This design was run with modified .lib files in place of the original ASAP7 PDK's. Gate delays, capacitances and power were changed (see the excerpt below), so these are not the results of the original ASAP7. The PDK's .lef, .gds and wire RC files are unchanged.

### src/rtl/addr_bus_sequencer.sv
// ---------------------------------------------------------------------------
// addr_bus_sequencer
//
// Arbiter and sequencer for the shared 16-bit address bus. Four requesters
// (PC, M pair, J pair, XY) contend for the bus. One is granted per
// transaction in round-robin order. Its select is raised, the memory strobe
// is timed with settle and hold margins, and a one-cycle done pulse is
// returned to it.
//
// Ports
//   clk      in   1  system clock, rising edge
//   reset_n  in   1  asynchronous active-low reset
//   req      in   4  level-held requests [0]=PC [1]=M [2]=J [3]=XY
//   req_wr   in   4  per-requester op select, 1=write 0=read
//   sel      out  4  one-hot address-bus driver select (or zero)
//   mem_rd   out  1  memory read strobe
//   mem_wr   out  1  memory write strobe
//   done     out  4  one-cycle completion pulse to the granted requester
//   busy     out  1  high whenever the FSM is not idle
//
// Every output comes straight from a flop. There is no combinational path
// from req or req_wr to the outputs.
// ---------------------------------------------------------------------------
module addr_bus_sequencer #(
  parameter int unsigned SETTLE_CYCLES = 2,  // legal 1..15
  parameter int unsigned STROBE_CYCLES = 3   // legal 1..15
) (
  input  logic       clk,
  input  logic       reset_n,
  input  logic [3:0] req,
  input  logic [3:0] req_wr,
  output logic [3:0] sel,
  output logic       mem_rd,
  output logic       mem_wr,
  output logic [3:0] done,
  output logic       busy
);

  // Counter reload values. With the legal parameter range these always fit
  // in 4 bits, and the counter only ever counts down to zero.
  localparam logic [3:0] SETTLE_LOAD = 4'(SETTLE_CYCLES - 1);
  localparam logic [3:0] STROBE_LOAD = 4'(STROBE_CYCLES - 1);

  typedef enum logic [2:0] {
    ST_IDLE,
    ST_SELECT,
    ST_STROBE,
    ST_RELEASE,
    ST_DONE
  } state_t;

  state_t     state_reg,  state_next;
  logic [3:0] cnt_reg,    cnt_next;
  logic [1:0] rr_ptr_reg, rr_ptr_next;
  logic [1:0] gnt_reg,    gnt_next;
  logic       op_reg,     op_next;

  logic [3:0] sel_reg,    sel_next;
  logic       mem_rd_reg, mem_rd_next;
  logic       mem_wr_reg, mem_wr_next;
  logic [3:0] done_reg,   done_next;
  logic       busy_reg,   busy_next;

  // -------------------------------------------------------------------------
  // Round-robin search. The request vector is rotated so that bit 0 is the
  // requester at rr_ptr. A fixed-priority pick on the rotated vector then
  // gives the offset from rr_ptr. The 2-bit sum wraps 3->0 naturally.
  // -------------------------------------------------------------------------
  logic [3:0] req_rot;
  logic [1:0] rot_idx;
  logic [1:0] grant_idx;
  logic       req_any;

  genvar gi;
  generate
    for (gi = 0; gi < 4; gi++) begin : g_rot
      assign req_rot[gi] = req[rr_ptr_reg + 2'(gi)];
    end
  endgenerate

  always_comb begin
    rot_idx = 2'd0;
    if (req_rot[0])      rot_idx = 2'd0;
    else if (req_rot[1]) rot_idx = 2'd1;
    else if (req_rot[2]) rot_idx = 2'd2;
    else                 rot_idx = 2'd3;
  end

  assign req_any   = |req_rot;
  assign grant_idx = rr_ptr_reg + rot_idx;

  // One-hot decode of the grant that will be held in the coming cycle.
  logic [3:0] gnt_onehot;
  generate
    for (gi = 0; gi < 4; gi++) begin : g_dec
      assign gnt_onehot[gi] = (gnt_next == 2'(gi));
    end
  endgenerate

  // -------------------------------------------------------------------------
  // Next-state logic
  // -------------------------------------------------------------------------
  always_comb begin
    state_next  = state_reg;
    cnt_next    = cnt_reg;
    rr_ptr_next = rr_ptr_reg;
    gnt_next    = gnt_reg;
    op_next     = op_reg;

    case (state_reg)
      ST_IDLE: begin
        if (req_any) begin
          // g and op are latched here. Later changes on req and req_wr
          // cannot disturb the transaction.
          gnt_next   = grant_idx;
          op_next    = req_wr[grant_idx];
          cnt_next   = SETTLE_LOAD;
          state_next = ST_SELECT;
        end
      end
      ST_SELECT: begin
        if (cnt_reg == 4'd0) begin
          cnt_next   = STROBE_LOAD;
          state_next = ST_STROBE;
        end else begin
          cnt_next = cnt_reg - 4'd1;
        end
      end
      ST_STROBE: begin
        if (cnt_reg == 4'd0) begin
          state_next = ST_RELEASE;
        end else begin
          cnt_next = cnt_reg - 4'd1;
        end
      end
      ST_RELEASE: begin
        // The pointer advances on entry to DONE, so it is ready before the
        // next IDLE search.
        rr_ptr_next = gnt_reg + 2'd1;
        state_next  = ST_DONE;
      end
      ST_DONE: begin
        state_next = ST_IDLE;
      end
      default: begin
        state_next = ST_IDLE;
      end
    endcase
  end

  // -------------------------------------------------------------------------
  // Output pre-decode. Outputs are computed from the next state and
  // registered. The visible outputs therefore line up with the state the
  // FSM is in during that cycle, with no combinational input-to-output path.
  // -------------------------------------------------------------------------
  always_comb begin
    sel_next    = 4'd0;
    mem_rd_next = 1'b0;
    mem_wr_next = 1'b0;
    done_next   = 4'd0;
    busy_next   = (state_next != ST_IDLE);

    case (state_next)
      ST_SELECT, ST_RELEASE: begin
        sel_next = gnt_onehot;
      end
      ST_STROBE: begin
        sel_next    = gnt_onehot;
        mem_wr_next = op_next;
        mem_rd_next = ~op_next;
      end
      ST_DONE: begin
        done_next = gnt_onehot;
      end
      default: begin
        sel_next = 4'd0;
      end
    endcase
  end

  // -------------------------------------------------------------------------
  // State and output registers. The asynchronous reset clears sel and the
  // strobes immediately. An aborted transaction never reaches DONE.
  // -------------------------------------------------------------------------
  always_ff @(posedge clk or negedge reset_n) begin
    if (!reset_n) begin
      state_reg  <= ST_IDLE;
      cnt_reg    <= 4'd0;
      rr_ptr_reg <= 2'd0;
      gnt_reg    <= 2'd0;
      op_reg     <= 1'b0;
      sel_reg    <= 4'd0;
      mem_rd_reg <= 1'b0;
      mem_wr_reg <= 1'b0;
      done_reg   <= 4'd0;
      busy_reg   <= 1'b0;
    end else begin
      state_reg  <= state_next;
      cnt_reg    <= cnt_next;
      rr_ptr_reg <= rr_ptr_next;
      gnt_reg    <= gnt_next;
      op_reg     <= op_next;
      sel_reg    <= sel_next;
      mem_rd_reg <= mem_rd_next;
      mem_wr_reg <= mem_wr_next;
      done_reg   <= done_next;
      busy_reg   <= busy_next;
    end
  end

  assign sel    = sel_reg;
  assign mem_rd = mem_rd_reg;
  assign mem_wr = mem_wr_reg;
  assign done   = done_reg;
  assign busy   = busy_reg;

endmodule
### config.mk
export PLATFORM = asap7
export DESIGN_NAME = addr_bus_sequencer
export DESIGN_NICKNAME = d
export VERILOG_FILES = /design/src/rtl/addr_bus_sequencer.sv
export SDC_FILE = /design/constraint.sdc
export NUM_CORES = 1
export LEC_CHECK = 0
export BUFFER_PORTS_ARGS = -buffer_cell BUFx2_ASAP7_75t_R
export CORE_MARGIN = 2
export CORE_UTILIZATION = 36
export CORNER = WC
export CTS_CLUSTER_DIAMETER = 25
export DETAILED_ROUTE_END_ITERATION = 10
export GPL_TIMING_DRIVEN = 0
export PLACE_DENSITY = 0.58
export SLEW_MARGIN = 20
export SYNTH_ARGS = -nofsm -noshare
export SYNTH_HDL_FRONTEND = slang
export SYNTH_SLANG_ARGS = --single-unit
export WC_NLDM_LIB_FILES = /design/modified/asap7sc7p5t_AO_RVT_SS_nldm_211120.lib /design/modified/asap7sc7p5t_INVBUF_RVT_SS_nldm_220122.lib /design/modified/asap7sc7p5t_OA_RVT_SS_nldm_211120.lib /design/modified/asap7sc7p5t_SIMPLE_RVT_SS_nldm_211120.lib /design/modified/asap7sc7p5t_SEQ_RVT_SS_nldm_220123.lib
### constraint.sdc
# times in ps, capacitances in fF
create_clock -name clk -period 316 [get_ports clk]
set_clock_uncertainty 5 [all_clocks]
set_input_delay 47.4 -clock clk [delete_from_list [all_inputs] [get_ports clk]]
set_output_delay 47.4 -clock clk [all_outputs]
set_load 5 [all_outputs]
### asap7_excerpts/config.mk
# From asap7/config.mk (excerpt)
# The design's config.mk overrides what is set with ?=.
export DONT_USE_CELLS          = *x1p*_ASAP7* *xp*_ASAP7*
export DONT_USE_CELLS          += SDF* ICG*
export IO_PLACER_H             ?= M4
export IO_PLACER_V             ?= M5
export PLACE_DENSITY ?= 0.60
export MIN_ROUTING_LAYER       ?= M2
export MIN_CLK_ROUTING_LAYER   ?= M4
export MAX_ROUTING_LAYER       ?= M7
### asap7_excerpts/tech.lef
# From asap7/lef/asap7_tech_1x_201209.lef (excerpt)
LAYER M2
  TYPE ROUTING ;
  DIRECTION HORIZONTAL ;
  WIDTH 0.018 ;
  PITCH 0.045 0.036 ;
END M2
LAYER M3
  TYPE ROUTING ;
  DIRECTION VERTICAL ;
  PITCH 0.036 ;
  WIDTH 0.018 ;
END M3
LAYER M4
  TYPE ROUTING ;
  DIRECTION HORIZONTAL ;
  PITCH 0.048 ;
  WIDTH 0.024 ;
END M4
LAYER M5
  TYPE ROUTING ;
  DIRECTION VERTICAL ;
  PITCH 0.048 ;
  WIDTH 0.024 ;
END M5
LAYER M6
  TYPE ROUTING ;
  DIRECTION HORIZONTAL ;
  PITCH 0.064 ;
  WIDTH 0.032 ;
END M6
LAYER M7
  TYPE ROUTING ;
  DIRECTION VERTICAL ;
  PITCH 0.064 ;
  WIDTH 0.032 ;
  TYPE ROUTING ;
  DIRECTION VERTICAL ;
END M7
# From asap7/lef/asap7sc7p5t_28_R_1x_220121a.lef (excerpt)
SITE asap7sc7p5t
  CLASS CORE ;
  SIZE 0.054 BY 0.270 ;
END asap7sc7p5t
### asap7_excerpts/setRC.tcl
# From asap7/setRC.tcl (excerpt)
# kohm/um and fF/um, for estimates until the routed wires are extracted.
set_layer_rc -layer M2 -resistance 4.62311E-02 -capacitance 1.84542E-01
set_layer_rc -layer M3 -resistance 3.63251E-02 -capacitance 1.53955E-01
set_layer_rc -layer M4 -resistance 2.03083E-02 -capacitance 1.89434E-01
set_layer_rc -layer M5 -resistance 1.93005E-02 -capacitance 1.71593E-01
set_layer_rc -layer M6 -resistance 1.18619E-02 -capacitance 1.76146E-01
set_layer_rc -layer M7 -resistance 1.25311E-02 -capacitance 1.47030E-01
set_wire_rc -signal -resistance 3.23151E-02 -capacitance 1.73323E-01
set_wire_rc -clock -resistance 5.13971E-02 -capacitance 1.44549E-01
### asap7_excerpts/modified/cells.lib
/* Modified .lib (not the original ASAP7 values) */
/* An excerpt, not the whole library; the values are the modified ones that the flow read. Cells:
   for some kinds of gate, the type with the most total area after synthesis of run 1. Some cells of
   the worst setup path after layout of run 1 are included. Some of that path's arcs have their
   delay table, with only the index points near the path's slews and loads. Where several tables fit
   an arc's edges, the slowest sets its delay; tables that set no delay on this path are left out.
   The other tables are samples, cut to their first index points. All files have the units and
   conditions of the first. Everything else is left out. */
/* /design/modified/asap7sc7p5t_AO_RVT_SS_nldm_211120.lib (modified) */
library (asap7sc7p5t_AO_RVT_SS_nldm_211120) {
  delay_model : table_lookup;
  capacitive_load_unit (1,ff);
  leakage_power_unit : "1pW";
  time_unit : "1ps";
  voltage_unit : "1V";
  input_threshold_pct_fall : 50;
  input_threshold_pct_rise : 50;
  nom_voltage : 0.63;
  output_threshold_pct_fall : 50;
  output_threshold_pct_rise : 50;
  slew_lower_threshold_pct_fall : 10;
  slew_lower_threshold_pct_rise : 10;
  slew_upper_threshold_pct_fall : 90;
  slew_upper_threshold_pct_rise : 90;
  lu_table_template (delay_template_7x7_x1) {
    variable_1 : input_net_transition;
    variable_2 : total_output_net_capacitance;
  }
  cell (AO21x1_ASAP7_75t_R) {
    area : 0.08748;
    leakage_power () {
      value : 2584.82;
    }
    pin (Y) {
      direction : output;
      function : "(A1 * A2) + (B)";
      max_capacitance : 46.08;
    }
    pin (A1) {
      direction : input;
      capacitance : 0.43733;
      rise_capacitance : 0.43733;
      fall_capacitance : 0.431001;
    }
    pin (A2) {
      direction : input;
      capacitance : 0.449014;
      rise_capacitance : 0.448812;
      fall_capacitance : 0.449014;
    }
    pin (B) {
      direction : input;
      capacitance : 0.44977;
      rise_capacitance : 0.44654;
      fall_capacitance : 0.44977;
    }
  }
  cell (AO21x2_ASAP7_75t_R) {
    area : 0.10206;
    pin (Y) {
      direction : output;
      function : "(A1 * A2) + (B)";
      max_capacitance : 92.16;
      timing () {
        related_pin : "A2";
        timing_sense : positive_unate;
        timing_type : combinational;
        cell_fall (delay_template_7x7_x1) {
          index_1 ("10, 20");
          index_2 ("2.88, 5.76, 11.52");
          values ( \
            "41.5157, 50.0328, 64.8282", \
            "44.2105, 52.7263, 67.5245" \
          );
        }
      }
    }
    pin (A1) {
      direction : input;
      capacitance : 0.43771;
      rise_capacitance : 0.43771;
      fall_capacitance : 0.43182;
    }
    pin (A2) {
      direction : input;
      capacitance : 0.450233;
      rise_capacitance : 0.450233;
      fall_capacitance : 0.450145;
    }
    pin (B) {
      direction : input;
      capacitance : 0.450745;
      rise_capacitance : 0.447554;
      fall_capacitance : 0.450745;
    }
  }
}
/* /design/modified/asap7sc7p5t_INVBUF_RVT_SS_nldm_220122.lib (modified) */
library (asap7sc7p5t_INVBUF_RVT_SS_nldm_211120) {
  lu_table_template (delay_template_7x7_x1) {
    variable_1 : input_net_transition;
    variable_2 : total_output_net_capacitance;
  }
  cell (BUFx6f_ASAP7_75t_R) {
    area : 0.1458;
    leakage_power () {
      value : 6845.83;
    }
    pin (Y) {
      direction : output;
      function : "A";
      max_capacitance : 184.32;
      timing () {
        related_pin : "A";
        timing_sense : positive_unate;
        timing_type : combinational;
        cell_fall (delay_template_7x7_x1) {
          index_1 ("20, 40, 80");
          index_2 ("5.76, 11.52");
          values ( \
            "40.2406, 47.2976", \
            "48.8703, 55.8903", \
            "61.8554, 69.2943" \
          );
        }
      }
    }
    pin (A) {
      direction : input;
      capacitance : 0.928969;
      rise_capacitance : 0.928969;
      fall_capacitance : 0.927957;
    }
  }
  cell (INVx1_ASAP7_75t_R) {
    area : 0.04374;
    leakage_power () {
      value : 1152.67;
    }
    pin (Y) {
      direction : output;
      function : "!A";
      max_capacitance : 46.08;
    }
    pin (A) {
      direction : input;
      capacitance : 0.503526;
      rise_capacitance : 0.503526;
      fall_capacitance : 0.502957;
    }
  }
  cell (INVx4_ASAP7_75t_R) {
    area : 0.08748;
    pin (Y) {
      direction : output;
      function : "!A";
      max_capacitance : 184.32;
      timing () {
        related_pin : "A";
        timing_sense : negative_unate;
        timing_type : combinational;
        cell_rise (delay_template_7x7_x1) {
          index_1 ("10, 20, 40");
          index_2 ("2.88, 5.76, 11.52");
          values ( \
            "10.0066, 14.2241, 22.6132", \
            "13.0622, 17.5345, 25.9108", \
            "17.293, 23.4526, 32.6872" \
          );
        }
      }
    }
    pin (A) {
      direction : input;
      capacitance : 1.88872;
      rise_capacitance : 1.88872;
      fall_capacitance : 1.88706;
    }
  }
}
/* /design/modified/asap7sc7p5t_OA_RVT_SS_nldm_211120.lib (modified) */
library (asap7sc7p5t_OA_RVT_SS_nldm_211120) {
  lu_table_template (delay_template_7x7_x1) {
    variable_1 : input_net_transition;
    variable_2 : total_output_net_capacitance;
  }
  power_lut_template (power_template_7x7_x1) {
    variable_1 : input_transition_time;
    variable_2 : total_output_net_capacitance;
  }
  cell (OA21x2_ASAP7_75t_R) {
    area : 0.10206;
    leakage_power () {
      value : 4567.09;
    }
    pin (Y) {
      direction : output;
      function : "(A1 * B) + (A2 * B)";
      max_capacitance : 92.16;
      internal_power () {
        related_pin : "B";
        when : "(!A1 * A2)";
        rise_power (power_template_7x7_x1) {
          index_1 ("5, 10, 20");
          index_2 ("1.44, 2.88, 5.76");
          values ( \
            "0.0908516, 0.0948427, 0.0985611", \
            "0.0895805, 0.0934309, 0.0972134", \
            "0.0874335, 0.0909203, 0.0946975" \
          );
        }
      }
    }
    pin (A1) {
      direction : input;
      capacitance : 0.538655;
      rise_capacitance : 0.533748;
      fall_capacitance : 0.538655;
    }
    pin (A2) {
      direction : input;
      capacitance : 0.57007;
      rise_capacitance : 0.57007;
      fall_capacitance : 0.569252;
    }
    pin (B) {
      direction : input;
      capacitance : 0.558188;
      rise_capacitance : 0.558188;
      fall_capacitance : 0.551824;
    }
  }
  cell (OA22x2_ASAP7_75t_R) {
    area : 0.1458;
    pin (Y) {
      direction : output;
      function : "(A1 * B1) + (A1 * B2) + (A2 * B1) + (A2 * B2)";
      max_capacitance : 92.16;
      timing () {
        related_pin : "B1";
        timing_sense : positive_unate;
        timing_type : combinational;
        when : "(A1 * !A2 * !B2)";
        cell_fall (delay_template_7x7_x1) {
          index_1 ("10, 20");
          index_2 ("1.44, 2.88");
          values ( \
            "31.8619, 36.2542", \
            "33.816, 38.2055" \
          );
        }
      }
    }
    pin (A1) {
      direction : input;
      capacitance : 0.530784;
      rise_capacitance : 0.526453;
      fall_capacitance : 0.530784;
    }
    pin (A2) {
      direction : input;
      capacitance : 0.570842;
      rise_capacitance : 0.570773;
      fall_capacitance : 0.570842;
    }
    pin (B1) {
      direction : input;
      capacitance : 0.483788;
      rise_capacitance : 0.483788;
      fall_capacitance : 0.483377;
    }
    pin (B2) {
      direction : input;
      capacitance : 0.539007;
      rise_capacitance : 0.539007;
      fall_capacitance : 0.533548;
    }
  }
}
/* /design/modified/asap7sc7p5t_SIMPLE_RVT_SS_nldm_211120.lib (modified) */
library (asap7sc7p5t_SIMPLE_RVT_SS_nldm_211120) {
  lu_table_template (delay_template_7x7_x1) {
    variable_1 : input_net_transition;
    variable_2 : total_output_net_capacitance;
  }
  power_lut_template (power_template_7x7_x1) {
    variable_1 : input_transition_time;
    variable_2 : total_output_net_capacitance;
  }
  cell (AND2x2_ASAP7_75t_R) {
    area : 0.08748;
    leakage_power () {
      value : 2439.14;
    }
    pin (Y) {
      direction : output;
      function : "(A * B)";
      max_capacitance : 92.16;
      internal_power () {
        related_pin : "B";
        rise_power (power_template_7x7_x1) {
          index_1 ("5, 10, 20");
          index_2 ("1.44, 2.88");
          values ( \
            "0.0833088, 0.0869388", \
            "0.08229, 0.0856794", \
            "0.0801594, 0.0832986" \
          );
        }
      }
    }
    pin (A) {
      direction : input;
      capacitance : 0.496721;
      rise_capacitance : 0.496721;
      fall_capacitance : 0.485241;
    }
    pin (B) {
      direction : input;
      capacitance : 0.544331;
      rise_capacitance : 0.543776;
      fall_capacitance : 0.544331;
    }
  }
  cell (AND4x2_ASAP7_75t_R) {
    area : 0.11664;
    pin (Y) {
      direction : output;
      function : "(A * B * C * D)";
      max_capacitance : 92.16;
      timing () {
        related_pin : "B";
        timing_sense : positive_unate;
        timing_type : combinational;
        cell_rise (delay_template_7x7_x1) {
          index_1 ("10, 20, 40");
          index_2 ("1.44, 2.88");
          values ( \
            "55.3235, 63.3282", \
            "57.8569, 65.843", \
            "62.8629, 71.0111" \
          );
        }
      }
    }
    pin (A) {
      direction : input;
      capacitance : 0.612629;
      rise_capacitance : 0.612175;
      fall_capacitance : 0.612629;
    }
    pin (B) {
      direction : input;
      capacitance : 0.566261;
      rise_capacitance : 0.566261;
      fall_capacitance : 0.555676;
    }
    pin (C) {
      direction : input;
      capacitance : 0.562233;
      rise_capacitance : 0.562233;
      fall_capacitance : 0.550641;
    }
    pin (D) {
      direction : input;
      capacitance : 0.58185;
      rise_capacitance : 0.58185;
      fall_capacitance : 0.56894;
    }
  }
  cell (NAND2x1_ASAP7_75t_R) {
    area : 0.08748;
    leakage_power () {
      value : 1121.89;
    }
    pin (Y) {
      direction : output;
      function : "(!A) + (!B)";
      max_capacitance : 46.08;
      timing () {
        related_pin : "A";
        timing_sense : negative_unate;
        timing_type : combinational;
        cell_rise (delay_template_7x7_x1) {
          index_1 ("5, 10");
          index_2 ("0.72, 1.44");
          values ( \
            "15.7, 20.6783", \
            "17.4246, 22.4456" \
          );
        }
      }
    }
    pin (A) {
      direction : input;
      capacitance : 1.07288;
      rise_capacitance : 1.07288;
      fall_capacitance : 1.03521;
    }
    pin (B) {
      direction : input;
      capacitance : 1.07236;
      rise_capacitance : 1.07225;
      fall_capacitance : 1.07236;
    }
  }
  cell (NOR2x1_ASAP7_75t_R) {
    area : 0.08748;
    leakage_power () {
      value : 2393.98;
    }
    pin (Y) {
      direction : output;
      function : "(!A * !B)";
      max_capacitance : 46.08;
      timing () {
        related_pin : "A";
        timing_sense : negative_unate;
        timing_type : combinational;
        cell_rise (delay_template_7x7_x1) {
          index_1 ("5, 10, 20");
          index_2 ("0.72, 1.44, 2.88");
          values ( \
            "13.9447, 18.5948, 27.7935", \
            "15.5768, 20.2614, 29.4979", \
            "18.4022, 23.1218, 32.4145" \
          );
        }
      }
    }
    pin (A) {
      direction : input;
      capacitance : 0.874391;
      rise_capacitance : 0.849176;
      fall_capacitance : 0.874391;
    }
    pin (B) {
      direction : input;
      capacitance : 0.888758;
      rise_capacitance : 0.888758;
      fall_capacitance : 0.887156;
    }
  }
  cell (OR2x2_ASAP7_75t_R) {
    area : 0.08748;
    leakage_power () {
      value : 1743.62;
    }
    pin (Y) {
      direction : output;
      function : "(A) + (B)";
      max_capacitance : 92.16;
      timing () {
        related_pin : "A";
        timing_sense : positive_unate;
        timing_type : combinational;
        cell_rise (delay_template_7x7_x1) {
          index_1 ("5, 10, 20");
          index_2 ("1.44, 2.88, 5.76");
          values ( \
            "21.2038, 25.5168, 33.323", \
            "22.7344, 27.0434, 34.8742", \
            "25.6346, 29.9325, 37.7445" \
          );
        }
      }
    }
    pin (A) {
      direction : input;
      capacitance : 0.572371;
      rise_capacitance : 0.562218;
      fall_capacitance : 0.572371;
    }
    pin (B) {
      direction : input;
      capacitance : 0.589053;
      rise_capacitance : 0.589053;
      fall_capacitance : 0.587836;
    }
  }
  cell (TIEHIx1_ASAP7_75t_R) {
    area : 0.04374;
    leakage_power () {
      value : 1.17366;
    }
    pin (H) {
      direction : output;
      function : "1";
    }
  }
  cell (XOR2x2_ASAP7_75t_R) {
    area : 0.16038;
    leakage_power () {
      value : 4871.46;
    }
    pin (Y) {
      direction : output;
      function : "(A * !B) + (!A * B)";
      max_capacitance : 92.16;
      timing () {
        related_pin : "B";
        timing_sense : positive_unate;
        timing_type : combinational;
        when : "!A";
        cell_fall (delay_template_7x7_x1) {
          index_1 ("10, 20, 40");
          index_2 ("1.44, 2.88");
          values ( \
            "32.2997, 36.6417", \
            "34.1576, 38.5003", \
            "38.0782, 42.4322" \
          );
        }
      }
    }
    pin (A) {
      direction : input;
      capacitance : 0.686277;
      rise_capacitance : 0.634641;
      fall_capacitance : 0.686277;
    }
    pin (B) {
      direction : input;
      capacitance : 0.729936;
      rise_capacitance : 0.729936;
      fall_capacitance : 0.723453;
    }
  }
}
/* /design/modified/asap7sc7p5t_SEQ_RVT_SS_nldm_220123.lib (modified) */
library (asap7sc7p5t_SEQ_RVT_SS_nldm_220123) {
  lu_table_template (delay_template_7x7) {
    variable_1 : input_net_transition;
    variable_2 : total_output_net_capacitance;
  }
  power_lut_template (passive_power_template_7x1) {
    variable_1 : input_transition_time;
  }
  cell (DFFASRHQNx1_ASAP7_75t_R) {
    area : 0.37908;
    leakage_power () {
      value : 4605.05;
    }
    pin (QN) {
      direction : output;
      function : "IQN";
      max_capacitance : 46.08;
      timing () {
        related_pin : "CLK";
        timing_sense : non_unate;
        timing_type : rising_edge;
        cell_fall (delay_template_7x7) {
          index_1 ("20, 40, 80, 160");
          index_2 ("0.72, 1.44");
          values ( \
            "66.1268, 73.3269", \
            "71.4439, 78.6432", \
            "79.926, 87.1532", \
            "91.9996, 99.2153" \
          );
        }
      }
    }
    pin (CLK) {
      direction : input;
      capacitance : 0.407943;
      rise_capacitance : 0.407943;
      fall_capacitance : 0.407392;
      internal_power () {
        when : "(!D * !RESETN * !SETN * !QN)";
        rise_power (passive_power_template_7x1) {
          index_1 ("5, 10, 20");
          values ( \
            "0.131606, 0.130632, 0.129088" \
          );
        }
      }
    }
    pin (D) {
      direction : input;
      capacitance : 0.496142;
      rise_capacitance : 0.496142;
      fall_capacitance : 0.490391;
    }
    pin (RESETN) {
      direction : input;
      capacitance : 0.661783;
      rise_capacitance : 0.661783;
      fall_capacitance : 0.659002;
    }
    pin (SETN) {
      direction : input;
      capacitance : 0.964825;
      rise_capacitance : 0.964825;
      fall_capacitance : 0.964346;
    }
    ff (IQN,IQNN) {
      clear : "!SETN";
      clocked_on : "CLK";
      next_state : "!D";
      preset : "!RESETN";
    }
  }
}
(results with the modified .lib)
# After elaboration in Yosys (flattened, before gate mapping)

Index checks and enable logic that the tools add are counted.

Reductions and logical operators: 8
$add $sub $neg: 6
Muxes and demuxes: 29
$lt $le $gt $ge: 5
Equality and inequality tests: 12
Bitwise gates (word level): 1

Operators by type and width:

| kind                                                                         | count |
|---|---|
| 4-bit two-way mux                                                            | 5 |
| 2-bit by 3-bit less-than comparator with 1-bit output, second input constant | 5 |
| 3-bit by 2-bit == test with 1-bit output, second input constant              | 4 |
| 3-bit one-hot mux with 4 select lines                                        | 1 |
| 4-bit one-hot mux with 3 select lines                                        | 1 |
| 1-bit binary-select mux with 2-bit select                                    | 5 |
| 1-bit two-way mux                                                            | 10 |
| 3-bit two-way mux                                                            | 3 |
| 2-bit two-way mux                                                            | 4 |
| 3-bit by 1-bit == test with 1-bit output, second input constant              | 2 |
| 3-bit nonzero test                                                           | 2 |
| 2-bit by 1-bit adder with 2-bit output, second input constant                | 2 |
| 2-bit adder, second input constant                                           | 2 |
| 2-bit == test, second input constant                                         | 2 |
| 4-bit logical NOT                                                            | 1 |
| 2-bit inequality test, second input constant                                 | 2 |
| 4-bit OR reduction                                                           | 1 |
| 4-bit by 1-bit subtractor with 4-bit output, second input constant           | 1 |
| 3-bit == test, second input constant                                         | 1 |
| 3-bit logical NOT                                                            | 1 |
| 3-bit AND reduction                                                          | 1 |
| 3-bit OR reduction                                                           | 1 |
| 2-bit adder                                                                  | 1 |
| 2-bit by 1-bit == test with 1-bit output, second input constant              | 1 |
| 2 further kinds                                                              | 2 |

Logic and storage cells: 71
Bits in registers: 23
Output and inout port bits: 11
Bits of input ports: 10

# Depth between registers and ports, before layout

Gate-level depths: netlist of run 1.

Depth in word-level cells: 13
Depth in mapped cells: 7
Gate-level depth less buffers: 6

# Worst setup path before layout of run 1

Ideal clock, no wire load.

Path type: register -> register
Start: register cnt_reg[0]
End: register cnt_reg[2]
Required time: 285.5 ps
Library setup time: 25.5 ps
Path buffers: 2
Setup slack: -45.7 ps
Period minus slack after synthesis: 361.7 ps
Arrival: 331.2 ps
Stages on the path, launching flop included: 8
Cells stage by stage: DFFASRHQNx1 > BUFx6f > AND4x2 > NOR3x1 > OAI21x1 > AO21x1 > AO32x1 > BUFx6f

Longest elaborated chain between the ends: 3
Elaborated cells between the ends (all ways): 7
Classes of those cells: add/sub: 1; eq/ne: 1; mux: 3; reduce/logical: 2

RTL lines:

| what                                                                                    | RTL line | source |
|---|---|---|
| start: declaration                                                                      | 53       | `logic [3:0] cnt_reg, cnt_next;` |
| start signal: assignment                                                                | 199      | `cnt_reg <= cnt_next;` |
| 4-bit by 1-bit subtractor with 4-bit output / 4-bit logical NOT (equally long branches) | --       |  |
| 4-bit two-way mux (tied with other cells)                                               | 130      | `if (cnt_reg == 4'd0) begin` |
| 4-bit one-hot mux with 3 select lines / 3-bit AND reduction (equally long branches)     | --       |  |

Several ways; a longest one is shown, not always the timed one. The select of a mux whose other input is x is not followed.
A chain may end at the register's enable or synchronous reset.

# Final worst setup path of run 1

Start: register rr_ptr_reg[1]
End: register sel_reg[2] (netlist: sel[2])

Longest elaborated chain between the ends: 11
Elaborated cells between the ends (all ways): 26
Classes of those cells: add/sub: 4; eq/ne: 4; mux: 16; reduce/logical: 2

RTL lines:

| what                                      | RTL line | source |
|---|---|---|
| start: declaration                        | 54       | `logic [1:0] rr_ptr_reg, rr_ptr_next;` |
| start signal: assignment                  | 200      | `rr_ptr_reg <= rr_ptr_next;` |
| 2-bit adder                               | 77       | `assign req_rot[gi] = req[rr_ptr_reg + 2'(gi)];` |
| 1-bit binary-select mux with 2-bit select | 77       |  |
| 1-bit two-way mux (implied by the code)   | 77       |  |
| 1-bit two-way mux                         | 85       | `else if (req_rot[2]) rot_idx = 2'd2;` |
| 2-bit two-way mux                         | 84       | `else if (req_rot[1]) rot_idx = 2'd1;` |
| 2-bit two-way mux                         | 83       | `if (req_rot[0]) rot_idx = 2'd0;` |
| 2-bit adder                               | 90       | `assign grant_idx = rr_ptr_reg + rot_idx;` |
| 2-bit two-way mux *                       | 112      | `if (req_any) begin` |
| 2-bit two-way mux *                       | 110      | `case (state_reg)` |
| via gnt_next[1]                           | 55       | `logic [1:0] gnt_reg, gnt_next;` |
| 2-bit == test *                           | 96       | `assign gnt_onehot[gi] = (gnt_next == 2'(gi));` |
| 4-bit two-way mux *                       | 163      | `case (state_next)` |
| via sel_next[2]                           | 58       | `logic [3:0] sel_reg, sel_next;` |
| end signal: assignment                    | 203      | `sel_reg <= sel_next;` |
| end: declaration                          | 58       |  |

Mark *: on every way through the listed nets, which the timed path passes. The rest lies on a longest branch. The select of a mux whose other input is x is not followed.

# Cells and area after synthesis of run 1, for the excerpt's cell types

Cells by type:

| cell             | count | area of all instances (µm²) |
|---|---|---|
| DFFASRHQNx1      | 23    | 8.719 |
| OA21x2           | 11    | 1.123 |
| AND2x2           | 11    | 0.962 |
| INVx1            | 21    | 0.919 |
| AO21x1           | 7     | 0.612 |
| AND4x2           | 4     | 0.467 |
| BUFx6f           | 3     | 0.437 |
| NOR2x1           | 5     | 0.437 |
| NAND2x1          | 4     | 0.350 |
| OR2x2            | 4     | 0.350 |
| XOR2x2           | 2     | 0.321 |
| OA22x2           | 1     | 0.146 |
| AO21x2           | 1     | 0.102 |
| INVx4            | 1     | 0.087 |
| TIEHIx1          | 1     | 0.044 |
| other types (17) | 36    | 4.039 |
| all cells        | 135   | 19.114 |

# Cell delays on the worst setup path of the routed design of run 1

Loads are pin plus wire capacitance. Wire resistance can move a delay away from a plain table lookup.

Path type: register -> register
Clock arrival at the launching flip-flop: 89.6 ps

Arcs:

| cell        | timing arc | edge in and out | input wire delay (ps) | input slew (ps) | load capacitance (fF) | arc delay (ps) |
|---|---|---|---|---|---|---|
| DFFASRHQNx1 | CLK->QN    | rise->fall      | 0.0                   | 75.9            | 1.13                  | 83.1 |
| BUFx6f      | A->Y       | fall->fall      | 0.1                   | 30.9            | 6.20                  | 45.0 |
| XOR2x2      | B->Y       | fall->fall      | 0.8                   | 23.3            | 0.57                  | 32.2 |
| OA22x2      | B1->Y      | fall->fall      | 0.0                   | 12.0            | 0.67                  | 29.9 |
| OA21x2      | A1->Y      | fall->fall      | 0.1                   | 12.0            | 1.49                  | 29.8 |
| AO21x2      | A2->Y      | fall->fall      | 0.2                   | 14.1            | 4.60                  | 47.5 |
| INVx4       | A->Y       | fall->rise      | 0.4                   | 34.2            | 3.06                  | 16.3 |
| AND4x2      | B->Y       | rise->rise      | 0.3                   | 18.8            | 0.74                  | 53.7 |

Arrival: 429.1 ps
Required time: 379.4 ps
Setup slack: -49.7 ps

(results with the modified .lib)
==> qor.txt, run 1 <==
outcome: finished, violations left
failing checks: setup timing
Placer Congestion: 0.5017
Pleak: 362.1 nW
commonest non-fill, non-tap cells in the layout: 26 x BUFx2, 23 x DFFASRHQNx1, 23 x TIEHIx1
initial core utilization: 37.91%
share of layout cells above drive strength 1: 48.53%
final instance area: 26.07 um2
CTS tree: done
Avg WL per Cell: 1.434 um
Placement Rows: 26
Mapped Cells: 135
Min-Delay Path Class: in2reg
Nets: 215
Startpoint Class: flop
hold_ws: 10.78 ps
Hold Violations, Final: 0
DR vias: 1371
Post-Route WL: 367 um
# diodes: 0
WL M3: 188 um
Worst Path Required: 379 ps
core area: 50.42 um2
Post-Syn Area: 19.11 um2
Arr. time, crit path: 429 ps
die span in x: 11.29 um
simple-gate share of the synthesized area: 23.04%
maximum vdd drop: 0.002785 V
clk slew on worst S/H paths: 76 ps
Num CTS Buffers: 3
Root Buffer: BUFx2
yosys warns: 1
post-layout util: 51.71%
detailed placement HPWL: 268.4 um
Final WS setup: -49.71 ps
Max Slew Vio Count: 0
measured slew at the worst slew-check pin: 183.6 ps
Initial DRC Count: 48
clk sinks: 23
main combinational cell family by area after synthesis: simple AND/OR/NAND/NOR gates
compound-gate portion of the synthesized area: 18.38%
Die Area: 127.4 um2
vias in the first global route: 1255
Synth Register Bits: 23
Sequential Area: 8.719 um2
most common cell after layout, fill and taps aside: BUFx2
Routed M4 length: 20 um
Min Clock Period, post-route: 365.7 ps
syn avg cell area: 0.1416 um2
relative slew slack: 42.62%
worst hold start: req_wr[1]
first-pass GRT wire length: 570 um
drt first pass iters: 2
dpl cells: 229
WS Path Type: reg2reg
remaining global-route overflow: 0
CP endpoint kind: flop
P&R area growth vs syn: 36.39%
RSZ-0062 raised after global routing: yes
adder-cell share of the synthesized area: 0%
Post-Route Setup TNS: -358.5 ps
Max Buffers Root-to-Sink: 2
largest net degree at the start of global routing: 24
worst-skew pair later-pin latency: 90 ps
M2 wire length: 133 um
Tcrit/Tclk final: 115.7%
placed instance area: 23.11 um2
P per Cell Area: 12310 mW/mm2
fillers: 272
register area share after synthesis: 45.61%
xor/xnor share of the synthesized area: 2.517%
max frequency: 2734 MHz
Finished Layout Cells: 256
Worst Setup SP: rr_ptr_reg[1]$_DFFE_PN0P_
Tot GR Track Use: 3.419%
CP Max Fanout: 8
Die Y: 11.29 um
Final ANT Viol Nets: 0
worst r2r src: rr_ptr_reg[1]$_DFFE_PN0P_
boundary pin count: 21
Slowest-stage cell, CP: DFFASRHQNx1
critical path cell sequence: BUFx6f, XOR2x2, OA22x2, OA21x2, AO21x2, INVx4, AND4x2
H-tree depth: 1
setup violators final: 18
area of the multi-input gates: 8.792 um2
Max Cap Viol: 0
Crit path largest cell delay: 83 ps
Port-buffer cells: 20
residual DRC count: 0
detail-routed via count per cell: 5.355
synth unique cells: 32
-- critical path: cells and delay by family (launching register included) --
family	cells	cell delay, ps
simple gates	1	54
xor+xnor	1	32
flops	1	83
compound gates	3	107
buf+inv	2	61
-- per-layer routing --
metal  up-vias  part of all wire, %  GRT usage, %
M3          64                   51         7.084
M4          17                  5.4        0.8980
M6           0                    0             0
M7           -                    0             0
M5           0                  6.5         1.583
M1         557                    -             -
M2         733                   36         7.001
-- timing repair --
item	in CTS	in global routing
setup buffers	10	15
hold buffers	3	0
setup endpoints to repair	16	19
endpoints found under the hold margin	24	0
pin swaps	6	16
gates resized for setup	2	13
-- report_power, final --
part | switching, mW | leakage [nW] | internal (mW) | total (mW)
sequential | 0.0149 | 58.4 | 0.0577 | 0.0727
combinational | 0.127 | 299 | 0.0963 | 0.224
clock | 0.0200 | 5.15 | 0.00473 | 0.0248
total | 0.162 | 362 | 0.159 | 0.321
-- cell usage after synthesis, drive strengths merged --
| master | number | area (um2) |
|---|---|---|
| NAND2 | 4 | 0.3499 |
| AO22 | 1 | 0.1312 |
| NOR3 | 2 | 0.3208 |
| AND2 | 11 | 0.9623 |
| AND4 | 7 | 0.7727 |
| INV | 23 | 1.064 |
| NOR2 | 5 | 0.4374 |
| AO32 | 2 | 0.2333 |
| OA22 | 1 | 0.1458 |
| AOI21 | 4 | 0.4666 |
| AO21 | 8 | 0.7144 |
| OR4 | 1 | 0.1021 |
| XNOR2 | 1 | 0.1604 |
| BUF | 8 | 0.8894 |
| AO221 | 1 | 0.1458 |
| OR2 | 4 | 0.3499 |
| AOI221 | 1 | 0.2041 |
| XOR2 | 2 | 0.3208 |
| AND3 | 6 | 0.5249 |
| NAND3 | 2 | 0.3208 |
| TIEHI | 1 | 0.04374 |
| DFFASRHQN | 23 | 8.719 |
| OA21 | 11 | 1.123 |
| OR3 | 3 | 0.2624 |
| OAI21 | 3 | 0.3499 |
-- logic make-up after synthesis --
family                 after synthesis
AO/OA/AOI/OAI                       32
XOR/XNOR                             3
buffers and inverters               31
flip-flops                          23
other                                1
AND/OR/NAND/NOR                     45
-- metrics by stage --
step                total power, mW  setup WS (ps)
finish                       0.3210         -49.71
global route                 0.3373         -62.41
CTS                          0.3017         -51.74
detailed placement           0.2637         -66.03
global placement             0.2612         -65.82
floorplan                    0.2360         -37.43
-- layout make-up --
cell class                 instances  area share [%]
sequential                        23           33.45
clock inverter                     1          0.2796
multi-input combinational         80           33.72
timing repair buffer              48           16.16
clock buffer                       3          0.8389
tie                               23           3.859
inverter                          23           4.306
tap                               52           5.817
buffer                             3           1.566
-- worst paths after layout --
kind / end / slack (ps) / cells past startpoint
worst min register to register: mem_wr$_DFF_PN0_ / 76 / 2
worst max register to register: sel[2]$_DFF_PN0_ / -50 / 7
worst min-delay path: op_reg$_DFF_PN0_ / 11 / 4
min in group asynchronous: done[2]$_DFF_PN0_ / 21 / 2
worst max-delay path: sel[2]$_DFF_PN0_ / -50 / 7
max in group asynchronous: busy$_DFF_PN0_ / 245 / 2
(Power assumes the default switching activity.)
==> inputs of run 2 (changes only) <==
REMOVE_ABC_BUFFERS = 1   (was not set)
(results with the modified .lib)
==> qor.txt, run 2 (same netlist as run 1, synthesis figures left out) <==
clock share of power: 8.1% (+0.4 points)
Worst Reg-to-Reg Cells: 6 (-1)
WL M3: 189 um (+0.53%)
Placer Congestion: 0.5147 (+2.6%)
P per Cell Area: 12270 mW/mm2 (-0.34%)
Hold Violations, Final: 0 (unchanged)
WS Path Type: reg2reg
H-tree depth: 1 (unchanged)
CP endpoint kind: flop
# diodes: 0 (unchanged)
remaining global-route overflow: 0 (unchanged)
CP Buf/Inv Count: 1 (-1)
Switch Pwr: 0.1558 mW (-3.8%)
Initial DRC Count: 30 (-38%)
Min-Delay Path Class: in2reg
maximum vdd drop: 0.002819 V (+1.2%)
DR vias: 1341 (-2.2%)
area of the multi-input gates: 8.544 um2 (-2.8%)
clk slew on worst S/H paths: 73 ps (-3 ps)
Critical Path Stages: 6 (-1)
Startpoint Class: flop
residual DRC count: 0 (unchanged)
Avg WL per Cell: 1.379 um (-3.8%)
setup violators final: 12 (-6)
CP Max Fanout: 8 (unchanged)
failing checks: setup timing
fillers: 279 (+2.6%)
Finished Layout Cells: 248 (-3.1%)
first-pass GRT wire length: 579 um (+1.6%)
busiest grt layer: M3
Tot GR Track Use: 3.541% (+0.12 points)
most common cell after layout, fill and taps aside: BUFx2
commonest non-fill, non-tap cells in the layout: 26 x BUFx2, 23 x DFFASRHQNx1, 23 x TIEHIx1
P&R area growth vs syn: 29.67%
RSZ-0062 raised after global routing: yes
Routed M4 length: 21 um (+5.0%)
hold_ws: 9.810 ps (-0.9707 ps)
Worst Setup EP: sel[3]$_DFF_PN0_
R2R Path End: sel[3]$_DFF_PN0_
Die Area: 127.4 um2 (unchanged)
clk sinks: 23 (unchanged)
detail-routed via count per cell: 5.407 (+0.97%)
CP delay by family, top: flip-flops
Final WS setup: -42.47 ps (+7.241 ps)
largest net degree at the start of global routing: 24 (unchanged)
internal power: 0.1480 mW (-6.7%)
dpl cells: 221 (-3.5%)
Worst R2R Setup Slack: -42 ps (+7 ps)
outcome: finished, violations left
Worst Setup SP: rr_ptr_reg[1]$_DFFE_PN0P_
Pleak: 319.8 nW (-12%)
initial core utilization: 37.91% (unchanged)
Min Clock Period, post-route: 358.5 ps (-7.241 ps)
Arr. time, crit path: 424 ps (-5 ps)
measured slew at the worst slew-check pin: 181.9 ps (-1.713 ps)
die span in x: 11.29 um (unchanged)
M2 wire length: 119 um (-11%)
Placement Rows: 26 (unchanged)
worst r2r src: rr_ptr_reg[1]$_DFFE_PN0P_
core area: 50.42 um2 (unchanged)
Post-Route WL: 342 um (-6.8%)
hold depth: 4 (unchanged)
combinational fraction of design power: 66.9% (-2.7 points)
Final ANT Viol Nets: 0 (unchanged)
Num CTS Buffers: 3 (unchanged)
Root Buffer: BUFx2
Crit path largest cell delay: 116 ps (+33 ps)
Nets: 207 (-3.7%)
M2 global-route usage: 6.680% (-0.32 points)
share of layout cells above drive strength 1: 44.90% (-3.6 points)
Port-buffer cells: 20 (unchanged)
Sequential Area: 8.719 um2 (unchanged)
Max Buffers Root-to-Sink: 2 (unchanged)
Max Slew Vio Count: 0 (unchanged)
detailed placement HPWL: 259.1 um (-3.5%)
worst-skew pair later-pin latency: 91 ps (about the same)
Tcrit/Tclk final: 113.4% (-2.3 points)
max frequency: 2790 MHz (+2.0%)
Flop pwr share: 25.0% (+2.4 points)
drt first pass iters: 2 (unchanged)
grt M4 use: 1.507% (+0.61 points)
boundary pin count: 21 (unchanged)
CTS tree: done
critical path cell sequence: XOR2x2, OA22x2, OA21x2, AO21x2, INVx4, AND4x2
Worst Path Required: 381 ps (+2 ps)
relative slew slack: 43.16% (+0.54 points)
Die Y: 11.29 um (unchanged)
Max Cap Viol: 0 (unchanged)
Sw Share: 51.23% (+0.78 points)
Slowest-stage cell, CP: DFFASRHQNx1
vias in the first global route: 1283 (+2.2%)
Global Route M3 Usage: 7.792% (+0.71 points)
[run 2: cell types whose count changed in the layout (fill, tap and decap cells not counted), sizes merged]
cell	delta
BUF	-8
[run 2: cell type report]
type,count,area share [%]
Tap cell,52,6.118
Tie cell,23,4.059
Inverter,23,4.471
Clock inverter,1,0.2941
Clock buffer,3,0.8824
Timing Repair Buffer,43,14.53
Sequential cell,23,35.18
Multi-Input combinational cell,80,34.47
[run 2: metal layers]
metal | up-vias | part of all wire (%)
M7 | - | 0
M6 | 0 | 0
M5 | 0 | 3.5
M4 | 18 | 6.1
M3 | 54 | 55
M2 | 728 | 35
M1 | 541 | -
[run 2: worst min path at each step]
stage / startpoint / end
6_report: req_wr[3] / op_reg$_DFF_PN0_
5_1_grt: req_wr[3] / op_reg$_DFF_PN0_
4_1_cts: req_wr[3] / op_reg$_DFF_PN0_
3_5_place_dp: op_reg$_DFF_PN0_ / mem_wr$_DFF_PN0_
3_3_place_gp: op_reg$_DFF_PN0_ / mem_wr$_DFF_PN0_
2_1_floorplan: reset_n / busy$_DFF_PN0_
[run 2: tightest hold or removal path, stage by stage]
cell and delay [ps]:
BUFx2 29, AND4x1 27, AOI21x1 12, AOI221x1 18
[run 2: power by group through the flow]
stage	combinational [mW]	clock, mW	sequential (mW)
after global placement	0.161	0	0.0870
final	0.204	0.0245	0.0760
after CTS	0.196	0.0253	0.0758
after global routing	0.216	0.0273	0.0778
after detailed placement	0.163	0	0.0876
after floorplan	0.140	0	0.0830
[run 2: what timing repair did]
item                       CTS  global route
hold endpoints to repair    24             0
resized for setup            4             5
hold buffers                 3             0
pin swaps                   15            13
setup endpoints to repair   17            15
setup buffers               15             5
[run 2: metrics by stage]
| step | setup WS [ps] | utilization, % | power [mW] | instance area (um2) | TNS, ps |
|---|---|---|---|---|---|
| 2_1_floorplan | -54.26 | - | 0.2234 | 19.19 | -319.4 |
| 3_3_place_gp | -74.90 | 43.96 | 0.2480 | 22.16 | -584.4 |
| 3_5_place_dp | -75.53 | 43.96 | 0.2510 | 22.16 | -608.5 |
| 4_1_cts | -47.12 | 47.86 | 0.2971 | 24.13 | -345.7 |
| 5_1_grt | -49.59 | 49.16 | 0.3208 | 24.79 | -419.8 |
| 6_report | -42.47 | 49.16 | 0.3042 | 24.79 | -292.4 |
==> inputs of run 3 (changes only) <==
CORE_ASPECT_RATIO = 1.2   (was not set)
(results with the modified .lib)
==> qor.txt, run 3 (same netlist as run 1, synthesis figures left out) <==
remaining global-route overflow: 0 (unchanged)
Final WS setup: -40.56 ps (+1.914 ps)
CP Max Fanout: 8 (unchanged)
Worst Path Required: 377 ps (-4 ps)
Min Clock Period, post-route: 356.6 ps (-1.914 ps)
Design Power: 0.3059 mW (+0.57%)
Placer Congestion: 0.4870 (-5.4%)
Die Y: 11.98 um (+6.2%)
worst-skew pair later-pin latency: 87 ps (-4 ps)
Sequential Area: 8.719 um2 (unchanged)
P per Cell Area: 12190 mW/mm2 (-0.66%)
Hold Path Sink: op_reg$_DFF_PN0_
Die Area: 127.6 um2 (+0.19%)
relative slew slack: 43.58% (+0.42 points)
max frequency: 2805 MHz (+0.54%)
area of the multi-input gates: 8.471 um2 (-0.85%)
Max Buffers Root-to-Sink: 2 (unchanged)
core area: 49.81 um2 (-1.2%)
WS Path Type: reg2reg
Num CTS Buffers: 3 (unchanged)
measured slew at the worst slew-check pin: 180.6 ps (-1.335 ps)
# diodes: 0 (unchanged)
Hold Violations, Final: 0 (unchanged)
Min-Delay Path Class: in2reg
initial core utilization: 38.38% (+0.47 points)
outcome: finished, violations left
Root Buffer: BUFx2
fillers: 288 (+3.2%)
P&R area growth vs syn: 31.28%
first-pass GRT wire length: 586 um (+1.2%)
largest net degree at the start of global routing: 24 (unchanged)
Finished Layout Cells: 253 (+2.0%)
CTS tree: done
boundary pin count: 21 (unchanged)
Port-buffer cells: 20 (unchanged)
maximum vdd drop: 0.002363 V (-16%)
Tcrit/Tclk final: 112.8% (-0.61 points)
Startpoint Class: flop
Worst Reg-to-Reg Cells: 6 (unchanged)
Max Slew Vio Count: 0 (unchanged)
R2R Path End: sel[2]$_DFF_PN0_
Max Cap Viol: 0 (unchanged)
clk sinks: 23 (unchanged)
Nets: 208 (+0.48%)
Worst R2R Setup Slack: -41 ps (+2 ps)
Final ANT Viol Nets: 0 (unchanged)
Arr. time, crit path: 418 ps (-6 ps)
residual DRC count: 0 (unchanged)
Tot GR Track Use: 3.395% (-0.15 points)
vias in the first global route: 1311 (+2.2%)
failing checks: setup timing
CP endpoint kind: flop
hold depth: 4 (unchanged)
Initial DRC Count: 38 (+27%)
setup violators final: 11 (-1)
detail-routed via count per cell: 5.225 (-3.4%)
RSZ-0062 raised after global routing: yes
dpl cells: 225 (+1.8%)
Placement Rows: 28 (+7.7%)
H-tree depth: 1 (unchanged)
worst hold start: req_wr[3]
clk slew on worst S/H paths: 68 ps (-5 ps)
drt first pass iters: 3 (+1)
share of layout cells above drive strength 1: 44.67% (-0.23 points)
Avg WL per Cell: 1.368 um (-0.83%)
detailed placement HPWL: 267.1 um (+3.1%)
die span in x: 10.65 um (-5.6%)
Pleak: 327.0 nW (+2.3%)
DR vias: 1322 (-1.4%)
worst r2r src: rr_ptr_reg[1]$_DFFE_PN0P_
most common cell after layout, fill and taps aside: BUFx2
commonest non-fill, non-tap cells in the layout: 27 x BUFx2, 23 x DFFASRHQNx1, 23 x TIEHIx1
Post-Route WL: 346 um (+1.2%)
-- run 3: area by class of cell --
type,count,area share [%]
clock buffers,4,1.162
inverters,23,4.416
multi-input cells,80,33.76
flip-flops and latches,23,34.75
well taps,56,6.508
tie cells,23,4.009
repair buffers,44,15.40
-- run 3: worst max-delay path, cell delays in order, from the launching register on --
cell and delay, ps:
DFFASRHQNx1 114, XOR2x2 41, OA22x2 30, OA21x2 29, AO21x2 47, INVx4 16
AND4x2 53
-- run 3: through the flow --
| step | worst slack, ps | hold slack [ps] | TNS [ps] | area (um2) | util, % |
|---|---|---|---|---|---|
| after floorplan | -54.26 | 20.65 | -319.4 | 19.19 | - |
| after global placement | -74.79 | 79.17 | -593.5 | 22.28 | 44.73 |
| after detailed placement | -74.97 | 81.46 | -620.7 | 22.28 | 44.73 |
| after CTS | -45.41 | 14.36 | -321.4 | 24.83 | 49.85 |
| after global routing | -48.87 | 11.36 | -377.5 | 25.09 | 50.38 |
| final | -40.56 | 17.05 | -274.4 | 25.09 | 50.38 |
-- run 3: power breakdown --
part | internal, mW | total [mW] | switching, mW | leakage, nW
clock | 0.00532 | 0.0236 | 0.0183 | 4.56
combinational | 0.0883 | 0.207 | 0.118 | 264
sequential | 0.0577 | 0.0757 | 0.0179 | 58.4
-- run 3: worst max-delay path by stage --
| stage | cells past startpoint | slack, ps | to | from |
|---|---|---|---|---|
| 6_report | 6 | -41 | sel[2]$_DFF_PN0_ | rr_ptr_reg[1]$_DFFE_PN0P_ |
| 5_1_grt | 6 | -49 | sel[3]$_DFF_PN0_ | rr_ptr_reg[1]$_DFFE_PN0P_ |
| 4_1_cts | 6 | -45 | sel[2]$_DFF_PN0_ | rr_ptr_reg[1]$_DFFE_PN0P_ |
| 3_5_place_dp | 6 | -75 | sel[3]$_DFF_PN0_ | state_reg[1]$_DFF_PN0_ |
| 3_3_place_gp | 6 | -75 | sel[3]$_DFF_PN0_ | state_reg[1]$_DFF_PN0_ |
| 2_1_floorplan | 6 | -54 | sel[2]$_DFF_PN0_ | state_reg[1]$_DFF_PN0_ |
-- run 3: layer usage --
metal | routed length (um) | vias up | track usage (%)
M4 | 16 | 14 | 0.8903
M1 | - | 544 | -
M7 | 0 | - | 0
M5 | 13 | 0 | 1.065
M3 | 184 | 48 | 7.174
M6 | 0 | 0 | 0
M2 | 132 | 716 | 7.224
-- run 3: repair_timing --
action                     in CTS  in global routing
hold buffers                    3                  0
setup buffers                  19                  2
pin swaps                      10                  3
hold endpoints to repair       24                  0
setup endpoints to repair      16                 14
gates resized for setup         6                  3
